===== src/rtl/bitstream_receiver.sv =====
// bitstream_receiver
//   Oversampling serial frame receiver. The line idles low; a frame is a
//   high start bit, DATALEN payload bits sent MSB first, then a low stop bit.
//   Each bit period is CLK_DIV clk cycles. Each sample is a 3-cycle majority
//   vote of the synchronized line, taken at the centre of the bit.
//
// Ports
//   clk        : single clock, rising edge
//   rst        : synchronous, active-high reset
//   en         : receive enable; low forces IDLE and abandons any frame
//   bitin      : asynchronous serial line
//   dataout    : last good payload
//   data_valid : one-cycle pulse when dataout updates
//   frame_err  : one-cycle pulse on a bad (high) stop bit
//   busy       : high while a frame is being received (START/DATA/STOP)
//   bit_cnt    : payload bits received in the current frame
module bitstream_receiver #(
    parameter int DATALEN = 128,
    parameter int CNTLEN  = 8,
    parameter int CLK_DIV = 32
) (
    input  logic               clk,
    input  logic               rst,
    input  logic               en,
    input  logic               bitin,
    output logic [DATALEN-1:0] dataout,
    output logic               data_valid,
    output logic               frame_err,
    output logic               busy,
    output logic [CNTLEN-1:0]  bit_cnt
);

    localparam int PHASE_W = $clog2(CLK_DIV);
    localparam logic [PHASE_W-1:0] HALF_LAST = PHASE_W'(CLK_DIV / 2 - 1);
    localparam logic [PHASE_W-1:0] FULL_LAST = PHASE_W'(CLK_DIV - 1);
    localparam logic [CNTLEN-1:0]  BIT_LAST  = CNTLEN'(DATALEN - 1);

    typedef enum logic [2:0] {IDLE, ARMED, START, DATA, STOP} state_t;

    state_t               state;
    state_t               state_nxt;
    logic                 sync_p0;
    logic                 sync_p1;   // synchronized line (bs)
    logic                 hist_p2;   // bs one cycle ago
    logic                 hist_p3;   // bs two cycles ago
    logic [PHASE_W-1:0]   phase;
    logic [DATALEN-1:0]   shreg;
    logic                 sample_pt;
    logic                 rise;
    logic                 vote;

    function automatic logic maj3(input logic a, input logic b, input logic c);
        return (a & b) | (a & c) | (b & c);
    endfunction

    // Stage 0/1: two-flop synchronizer; stage 2/3: history for edge and vote
    always_ff @(posedge clk) begin
        if (rst) begin
            sync_p0 <= 1'b0;
            sync_p1 <= 1'b0;
            hist_p2 <= 1'b0;
            hist_p3 <= 1'b0;
        end else begin
            sync_p0 <= bitin;
            sync_p1 <= sync_p0;
            hist_p2 <= sync_p1;
            hist_p3 <= hist_p2;
        end
    end

    always_ff @(posedge clk) begin
        if (rst) state <= IDLE;
        else     state <= state_nxt;
    end

    always_comb begin
        state_nxt = state;
        sample_pt = 1'b0;
        busy      = 1'b0;
        rise      = sync_p1 & ~hist_p2;
        vote      = maj3(sync_p1, hist_p2, hist_p3);
        case (state)
            IDLE:  state_nxt = ARMED;
            ARMED: if (rise) state_nxt = START;
            START: begin
                busy      = 1'b1;
                sample_pt = (phase == HALF_LAST);
                // A start bit that does not survive the vote was a glitch
                if (sample_pt) state_nxt = vote ? DATA : ARMED;
            end
            DATA: begin
                busy      = 1'b1;
                sample_pt = (phase == FULL_LAST);
                if (sample_pt && bit_cnt == BIT_LAST) state_nxt = STOP;
            end
            STOP: begin
                busy      = 1'b1;
                sample_pt = (phase == FULL_LAST);
                if (sample_pt) state_nxt = ARMED;
            end
            default: state_nxt = IDLE;
        endcase
        if (!en) state_nxt = IDLE;
    end

    // Phase/bit counters, shift register and result pulses. Every sample
    // action is gated by en so an abandoned frame never produces a pulse.
    always_ff @(posedge clk) begin
        if (rst) begin
            phase      <= '0;
            bit_cnt    <= '0;
            shreg      <= '0;
            dataout    <= '0;
            data_valid <= 1'b0;
            frame_err  <= 1'b0;
        end else begin
            data_valid <= 1'b0;
            frame_err  <= 1'b0;
            if (state == ARMED && rise) begin
                phase <= '0;
                if (en) bit_cnt <= '0;
            end else if (sample_pt) begin
                phase <= '0;
            end else if (busy) begin
                phase <= phase + PHASE_W'(1);
            end
            if (en && sample_pt && state == DATA) begin
                shreg   <= {shreg[DATALEN-2:0], vote};
                bit_cnt <= bit_cnt + CNTLEN'(1);
            end
            if (en && sample_pt && state == STOP) begin
                if (!vote) begin
                    dataout    <= shreg;
                    data_valid <= 1'b1;
                end else begin
                    frame_err  <= 1'b1;
                end
            end
        end
    end

endmodule


===== config.mk =====
export PLATFORM = ihp-sg13g2
export DESIGN_NAME = bitstream_receiver
export DESIGN_NICKNAME = d
export VERILOG_FILES = /design/src/rtl/bitstream_receiver.sv
export SDC_FILE = /design/constraint.sdc
export NUM_CORES = 1
export LEC_CHECK = 0
export BUFFER_PORTS_ARGS = -buffer_cell sg13g2_buf_2
export CORE_AREA = 20 20 263 194
export DETAILED_ROUTE_END_ITERATION = 12
export DIE_AREA = 0 0 283 214
export PLACE_DENSITY = 0.8
export SYNTH_ARGS = -nofsm -noshare
export SYNTH_HDL_FRONTEND = slang
export SYNTH_SLANG_ARGS = --single-unit
export TNS_END_PERCENT = 10

===== constraint.sdc =====
create_clock -name clk -period 2.3 [get_ports clk]
set_input_delay 0.575 -clock clk [delete_from_list [all_inputs] [get_ports clk]]
set_output_delay 0.575 -clock clk [all_outputs]
set_load 0.02 [all_outputs]

==> results of run 1 <==
layout by cell type (no fill, tap or decap), types with 4 or more instances in the layout:
cell type	instances
a21oi_2	120
nor2b_1	6
nand2_2	121
nand2_1	398
nor3_1	6
buf_8	13
buf_2	160
o21ai_1	13
nand3b_1	5
buf_4	4
buf_16	40
nand3_1	4
dfrbpq_1	278
buf_1	131
a21oi_1	149
inv_1	6
tiehi	278
nor2_1	26
per-stage QoR:
stage	cells	power, mW
2_1_floorplan	1537	6.718
3_3_place_gp	1738	6.748
3_5_place_dp	1739	6.749
4_1_cts	1789	10.95
5_1_grt	1789	11.16
6_report	1789	10.91
sequential cells by signal, summed over array words and instances (netlist names):
register,count
frame_err,1
dataout,128
state,3
sync_p0,1
hist_p2,1
bit_cnt,8
sync_p1,1
phase,5
data_valid,1
shreg,128
hist_p3,1
path summary, 6_finish.rpt:
kind	end	slack [ns]	depth (start not counted)
worst max-delay path	busy	0.42	4
worst min-delay path	sync_p1	0.26	1
worst max register to register	dataout[76]	0.45	10
worst min register to register	sync_p1	0.26	1
worst register-to-register path, stage delays in order (launching register included):
cell and delay [ns]:
dfrbpq_1 0.18, buf_1 0.14, nand2b_2 0.18, nor4_2 0.20, nor2b_2 0.25, buf_8 0.14, buf_8 0.08, buf_1 0.19
buf_1 0.20, nand2_1 0.08, a21oi_1 0.08
cell type report:
| class | count | area, µm² |
|---|---|---|
| Clock buffer | 49 | 2027 |
| Clock inverter | 1 | 7.258 |
| Fill cell | 1940 | 12770 |
| Inverter | 6 | 32.66 |
| Multi-Input combinational cell | 878 | 8201 |
| Sequential cell | 278 | 13620 |
| Tie cell | 278 | 2018 |
| Timing Repair Buffer | 299 | 2555 |
metal layers:
metal   global-route usage (%)  routed length, µm  vias up
Metal2                   21.02              21220     4012
Metal4                 0.05076                609        0
Metal5                       0                  0        -
Metal1                       -                  -     5096
Metal3                   13.51              16980       87
kinds of logic (layout without fill, tap and decap cells):
group                     count (synthesis)  after routing  synth area share, %
DFF                                     278            278                58.53
other                                     1            278              0.03119
and+or+nand+nor                         583            583                20.63
AOI/OAI and AO/OA                       286            286                14.00
xor gates and xnor gates                  6              6               0.3743
buffers and inverters                   103            355                6.192
muxes                                     3              3               0.2339
power by group through the flow:
stage / combinational (mW) / sequential, mW / clock [mW]
floorplan: 0.108 / 6.61 / 0
global placement: 0.137 / 6.61 / 0
detailed placement: 0.139 / 6.61 / 0
CTS: 0.139 / 6.56 / 4.25
global route: 0.169 / 6.55 / 4.44
finish: 0.147 / 6.56 / 4.20
==> impl_results.md, run 1 <==
* WL/cell at about 22 µm
* Initial drt markers at between 300 and 400
* Synth unique cells at 32
* Most common cell in the netlist: nand2_1
* Avg Synthesized Cell Area at 18.47 µm²
* Die Width at 283 µm
* Placer Congestion at roughly 0.52
* Placement Cell Area at ~26000 µm²
* CTS tree: built
* Synth Flop Type: dfrbpq_1
* Worst Tran Pin Value at approximately 0.44 ns
* Final Hold Vio Count at 0
* Worst Setup SP: state[1]
* DR vias at about 9000
* RSZ-0062 raised after global routing: false
* Core area at between 40000 and 50000 µm²
* Sw power at about 1.5 mW
* Vias per cell at a little over 5
* Fmax at roughly 530 MHz
* Max VDD drop at 16.06 mV
* Clk Latency, worst-skew pair at about 0.3 ns
* Crit path capture type: primary output
* Syn. warnings at 1
* First-pass GRT wire length at 62.34 mm
* Detailed placer's ending HPWL at ~30 mm
* Status: finished, final reports clean
* Clk slew on worst S/H paths at 0.03 ns
* Cell Int Power at between 9 and 10 mW
* Tmin final at roughly 1.9 ns
* Max-cap violations at 0
* Fin crit share at around four fifths
* Port-buffer cells at 142
* Drt pass-1 iters at 4
* Sw frac at about 14%
* Worst-path maximum fanout at 8
* Worst Hold Launch: sync_p0
* Remaining DRCs at 0
* Area Overhead vs Synth at 22.31%
* Hold buffers post-CTS at 0
* Clock share of power at about two fifths
* Clk buf depth at 3
* Post-synth top cells: nand2_1, dfrbpq_1, a21oi_1
* Top delay family on crit path: buffers and inverters
* Sequential-to-total area share from yosys stat at slightly below 60%
* Max stage delay cell, worst path: o21ai_1
* Final nets at approximately 1800
* Critical path class: register to primary output
* Post-CTS Setup Inserts at 0
* Crit path cell chain: buf_1 -> nand2b_2 -> o21ai_1 -> buf_2
* Synth area leader: dfrbpq_1
* Max-fanout violation count at 0
* Post-route ant nets at 0
* Reg power frac at 60.1%
* Fin area at 28460 µm²
* Starting density of the core at a little under three fifths
* Setup violations, final at 0
* Startpoint Class: register
* Total power per unit cell area at 383.2 nW/µm²
* Netlist Area Pre-Place at approximately 23000 µm²
* Bufs and invs on worst path at 2
* Hold slack at around 0.26 ns
* Yosys top cell area share at about three fifths
* FF+latch count, synth at 278
* Vias in the first global route at around 9900
* Fin Setup TNS at 0 ns
* Post-cts resize count at 0
* Slew Limit Fails at 0
* Share of cells above drive strength 1 at between 20% and 30%
* LEAKAGE at 959.7 nW
* Tap Count at 0
* Post-Place Worst Slack at 0.2201 ns
* GRT overflow at 0
* Initial antenna violation count at 0
* Worst slew margin at between 80 and 90%
* TritonCTS Buffers at between 40 and 50
* CTS sink cnt at around 280
* N_diodes at 0
* Synthesized instance count at about 1300
* # H-tree levels at 3
* Root Buffer: buf_8
* Die Ht at about 210 µm
* Reg-to-Reg Start: state[1]
* Max incr delay on CP at approximately 0.3 ns
* Final core occ at just under 70%
* Synth area leaders: dfrbpq_1, nand2_1, a21oi_2, a21oi_1, nand2_2
* Pin count of the biggest net entering global routing at 9
* Critical Path AT at about 1.3 ns
* Skew final at about 0.0075 ns
* Gate power share at roughly 1.3%
* Worst endpoint required time at roughly 1.7 ns
* Row count at 45
* Worst setup margin at around 0.42 ns
* Gr usage total at under 10%
* Die Area at between 60000 and 70000 µm²
* Number of top-level pins at between 100 and 150
* Min-Delay Path Class: register to register
* Routed wire length at 38.81 mm
Power figures use the tool's default switching activity.
==> inputs of run 2 (changes only) <==
- clock period: 2.3 -> 1.9 ns (I/O delays scaled with it)
==> run 2 against run 1 <==
Net effect: sequential cell count unchanged; non-clock buffer count unchanged; register-to-register slack got worse by 0.25 ns; first-iteration DRC count increased by 3.5%; sequential share of layout area about the same; hold slack improved by 0.0094 ns; worst setup slack got worse by 0.22 ns; via count increased by 0.61%; critical path type is now register to register.
==> impl_results.md, run 2 (synthesis gave the netlist of run 1 again) <==
* Status: finished, final reports clean
* Cell Int Power at ~11 mW
* Core area at ~40000 µm²
* Vias in the first global route at around 9900
* Worst slew margin at 82.25%
* WL Metal2 at around 22 mm
* Final Hold Vio Count at 0
* Gate power share at under 10%
* Initial drt markers at about 350
* Tmin final at ~1.7 ns
* Crit path capture type: register
* CTS tree: built
* Worst-path maximum fanout at 8
* Startpoint Class: register
* Clk slew on worst S/H paths at approximately 0.030 ns
* Max stage delay cell, worst path: nand4_1
* Min-Delay Path Class: register to register
* Worst endpoint required time at between 2 and 2.5 ns
* TritonCTS Buffers at between 40 and 50
* DR vias at slightly above 9000
* Reg power frac at roughly 60%
* Initial antenna violation count at 0
* Vias per cell at between 5 and 6
* Drt pass-1 iters at 4
* Die Area at between 60000 and 70000 µm²
* Final nets at about 1800
* Max incr delay on CP at between 0.3 and 0.4 ns
* First-pass GRT wire length at between 60 and 70 mm
* Setup violations, final at 0
* Critical Path AT at around 1.9 ns
* Share of cells above drive strength 1 at approximately a quarter
* Metal3 routed WL at around 17 mm
* Die Width at 283 µm
* Most frequent cells in the layout: nand2_1, dfrbpq_1, tiehi, buf_2, a21oi_1
* Commonest non-fill, non-tap cell in the layout: nand2_1
* Placer Congestion at ~0.52
* Area Overhead vs Synth at 22.22%
* Wire length on Metal4 at 520 µm
* Max-fanout violation count at 0
* Max-cap violations at 0
* Slew Limit Fails at 0
* Clock share of power at 38.7%
* Sw power at approximately 1.9 mW
* Sw frac at 14.17%
* Post-Layout Cell Count at about 1800
* Row count at 45
* Post-route ant nets at 0
* # H-tree levels at 3
* Top Registers: dataout (128), shreg (128), bit_cnt (8)
* Tap Count at 0
* Worst Tran Pin Value at about 0.45 ns
* Clk Latency, worst-skew pair at 0.30 ns
* WL/cell at between 20 and 25 µm
* RSZ-0062 raised after global routing: false
* GRT overflow at 0
* Number of top-level pins at around 140
* Power, Total at around 13 mW
* Fmax at ~590 MHz
* Port-buffer cells at about 140
* Crit path cell chain: nand4_1 -> nor4_2 -> nor2b_2 -> buf_2 -> buf_1 -> nand2_2 -> a21oi_2
* Starting density of the core at a little under three fifths
* Critical path class: register to register
* Detailed placer's ending HPWL at just over 30 mm
* Pin count of the biggest net entering global routing at 9
* Inst Count DP at around 1700
* Final core occ at ~70%
* Max VDD drop at 18.22 mV
* Routed wire length at 40.03 mm
* Fin Setup TNS at 0 ns
* Clk buf depth at 3
* Hold slack at ~0.27 ns
* Die Ht at between 200 and 250 µm
* LEAKAGE at 973.6 nW
* Skew final at between 0.005 and 0.006 ns
* N_diodes at 0
* Total power per unit cell area at between 400 and 500 nW/µm²
* Gr usage total at 8.680%
* Root Buffer: buf_8
* Remaining DRCs at 0
* Fin crit share at approximately nine tenths
* CTS sink cnt at around 280
* Post-CTS Setup Inserts at 0
run 2: changes by cell type in the layout (fill, tap and decap cells not counted):
cell,delta
buf_2,+11
buf_1,-7
buf_4,-2
buf_8,-2
nor3_1,-1
nor3_2,+1
run 2: layout make-up:
| class | instances | area [µm²] |
|---|---|---|
| tie | 278 | 2018 |
| fill | 1883 | 12790 |
| multi-input combinational | 878 | 8208 |
| clock inverter | 1 | 7.258 |
| clock buffer | 49 | 2027 |
| timing repair buffer | 299 | 2527 |
| sequential | 278 | 13620 |
| inverter | 6 | 32.66 |
run 2: per-stage QoR:
stage | worst slack (ns) | area [µm²]
after CTS | 0.1336 | 28430
after detailed placement | 0.1269 | 26400
after global routing | 0.04506 | 28440
after global placement | 0.1719 | 26380
final | 0.2012 | 28440
after floorplan | 0.5603 | 25280
run 2: critical path: cells and delay by family, from the launching register on:
| family | cells | cell delay, ns |
|---|---|---|
| AOI/OAI and AO/OA | 1 | 0.07 |
| and+or+nand+nor | 4 | 0.87 |
| buffers and inverters | 2 | 0.42 |
| DFF | 1 | 0.22 |
run 2: worst paths after layout:
kind	start	endpoint	slack, ns	depth (start not counted)
worst max-delay path	phase[1]	dataout[85]	0.20	7
worst min-delay path	sync_p0	sync_p1	0.27	1
worst max register to register	phase[1]	dataout[85]	0.20	7
worst min register to register	sync_p0	sync_p1	0.27	1
run 2: timing repair:
item | 4_1_cts | 5_1_grt
gates resized for setup | 0 | 1
setup endpoints to repair | 0 | 5
hold buffers | 0 | 0
run 2: power groups by stage:
stage | registers [mW] | logic (mW) | clock network, mW
2_1_floorplan | 8.00 | 0.131 | 0
3_3_place_gp | 8.00 | 0.168 | 0
3_5_place_dp | 8.00 | 0.170 | 0
4_1_cts | 7.94 | 0.171 | 5.17
5_1_grt | 7.93 | 0.207 | 5.40
6_report | 7.94 | 0.182 | 5.12
run 2: per-layer routing:
metal   vias to the layer above  part of all wire, %  GRT usage, %
Metal1                     5096                    -             -
Metal2                     4056                   55         21.68
Metal3                       99                   44         13.94
Metal4                        0                  1.3             0
Metal5                        -                    0             0
==> inputs of run 3 (changes only) <==
==> constraint.sdc (replaced) <==
create_clock -name clk -period 1.9 [get_ports clk]
set_input_delay 0.095 -clock clk [delete_from_list [all_inputs] [get_ports clk]]
set_output_delay 0.095 -clock clk [all_outputs]
set_load 0.02 [all_outputs]
==> run 3 against run 2 <==
Net effect: clock skew up 0.0024 ns; clock power about the same; combinational power about the same; non-clock buffer count up 1; hold slack worse by 0.23 ns; sequential power about the same; critical path type unchanged.
==> impl_results.md, run 3 (synthesis gave the netlist of run 1 again) <==
* Pin count of the biggest net entering global routing at 9
* Drt pass-1 iters at 4
* Port-buffer cells at about 140
* Routed wire length at 39.39 mm
* Clk buf depth at 3
* Top Registers: dataout (128), shreg (128), bit_cnt (8)
* Fmax at around 650 MHz
* Worst Tran Pin Value at 0.4291 ns
* Setup violations, final at 0
* Reg-to-Reg End: dataout[117]
* Hold slack at 0.03695 ns
* Worst Setup SP: phase[0]
* Final nets at roughly 1800
* Critical path class: register to register
* Core area at 41230 µm²
* Status: finished, final reports clean
* Clk slew on worst S/H paths at around 0.03 ns
* Initial drt markers at around 330
* R2R depth at 8
* DR vias at roughly 9200
* CTS tree: built
* Max VDD drop at just under 6 mV
* Worst Setup EP: dataout[117]
* Crit path capture type: register
* RSZ-0062 raised after global routing: false
* Critical Path AT at ~1.7 ns
* Remaining DRCs at 0
* WL/cell at 22.01 µm
* Tap Count at 0
* Die Width at 283 µm
* Die Ht at between 200 and 250 µm
* Number of top-level pins at between 100 and 150
* Area Overhead vs Synth at 22.98%
* Max-cap violations at 0
* TritonCTS Buffers at between 40 and 50
* First-pass GRT wire length at 63.34 mm
* Placer Congestion at between 0.5 and 0.6
* Initial antenna violation count at 0
* Slew Limit Fails at 0
* Tmin final at between 1.5 and 2 ns
* Fin crit share at between 80% and 90%
* # H-tree levels at 3
* Min-Delay Path Class: input port to register
* R2r setup slk at 0.35 ns
* Share of cells above drive strength 1 at between 20% and 30%
* Final Hold Vio Count at 0
* Vias per cell at between 5 and 6
* LEAKAGE at 955.6 nW
* Worst setup margin at around 0.35 ns
* Max-fanout violation count at 0
* Clk Latency, worst-skew pair at ~0.30 ns
* Die Area at a little over 60000 µm²
* GRT overflow at 0
* Vias in the first global route at approximately 10000
* Worst slew margin at 82.89%
* Fin Setup TNS at 0 ns
* Reg-to-Reg Start: phase[0]
* CTS sink cnt at 278
* Total power per unit cell area at between 400 and 500 nW/µm²
* Startpoint Class: register
* Commonest non-fill, non-tap cell in the layout: nand2_1
* Detailed placer's ending HPWL at 30.93 mm
* Worst-path maximum fanout at 8
* Post-Place Worst Slack at around 0.075 ns
* Worst endpoint required time at 2.07 ns
* Row count at 45
* Post-route ant nets at 0
* Root Buffer: buf_8
* Skew final at a little under 0.008 ns
* Gr usage total at under 10%
* Starting density of the core at roughly 56%
* Most frequent cells in the layout: nand2_1, dfrbpq_1, tiehi, buf_2, a21oi_1
* N_diodes at 0
-- run 3: cell count changes in the layout (fill, tap and decap cells not counted), sizes merged --
| cell | delta |
|---|---|
| dlygate4sd3 | +2 |
| buf | -1 |
-- run 3: layout make-up --
type                            count  area [µm²]
Sequential cell                   278       13620
Fill cell                        1957       12620
Multi-Input combinational cell    878        8201
Timing Repair Buffer              300        2711
Clock buffer                       49        2027
Tie cell                          278        2018
Inverter                            6       32.66
Clock inverter                      1       7.258
-- run 3: worst min-delay path by stage --
stage                     startpoint       end  slack (ns)  cells after the start
after global placement       sync_p0   sync_p1        0.25                      1
after global routing              en  state[0]        0.03                      3
after CTS                         en  state[0]        0.01                      3
after detailed placement     sync_p0   sync_p1        0.25                      1
after floorplan                bitin   sync_p0        0.19                      1
final                             en  state[0]        0.04                      3
-- run 3: report_power, final --
group / internal, mW / switching (mW) / total [mW]
Sequential: 7.93 / 0.00265 / 7.94
Combinational: 0.0307 / 0.153 / 0.184
Clock: 3.40 / 1.70 / 5.10
Total: 11.4 / 1.86 / 13.2
-- run 3: critical path, cell delays in order (launching register included) --
cell and delay [ns]:
dfrbpq_1 0.22, nand4_1 0.20, nor4_2 0.18, nor2b_2 0.20, buf_2 0.20, buf_8 0.12, buf_2 0.15, nand2_2 0.08
a21oi_2 0.07
-- run 3: metal layers --
metal	global-route usage, %	up-vias	wire length, µm
Metal3	13.41	73	17030
Metal2	21.89	4076	22130
Metal4	0	0	241
Metal5	0	-	0
Metal1	-	5097	-
-- run 3: metrics by stage --
stage          instance area [µm²]  std cells  utilization, %  power (mW)
2_1_floorplan                25280       1537               -       8.132
3_3_place_gp                 26530       1736           64.35       8.170
3_5_place_dp                 26540       1737           64.37       8.172
4_1_cts                      28610       1789           69.38       13.27
5_1_grt                      28610       1790           69.40       13.51
6_report                     28610       1790           69.40       13.22
-- run 3: what timing repair did --
action                     CTS  global route
hold buffers                 2             0
setup buffers                0             1
hold endpoints to repair     2             0
gates resized for setup      0             0
setup endpoints to repair    0             8
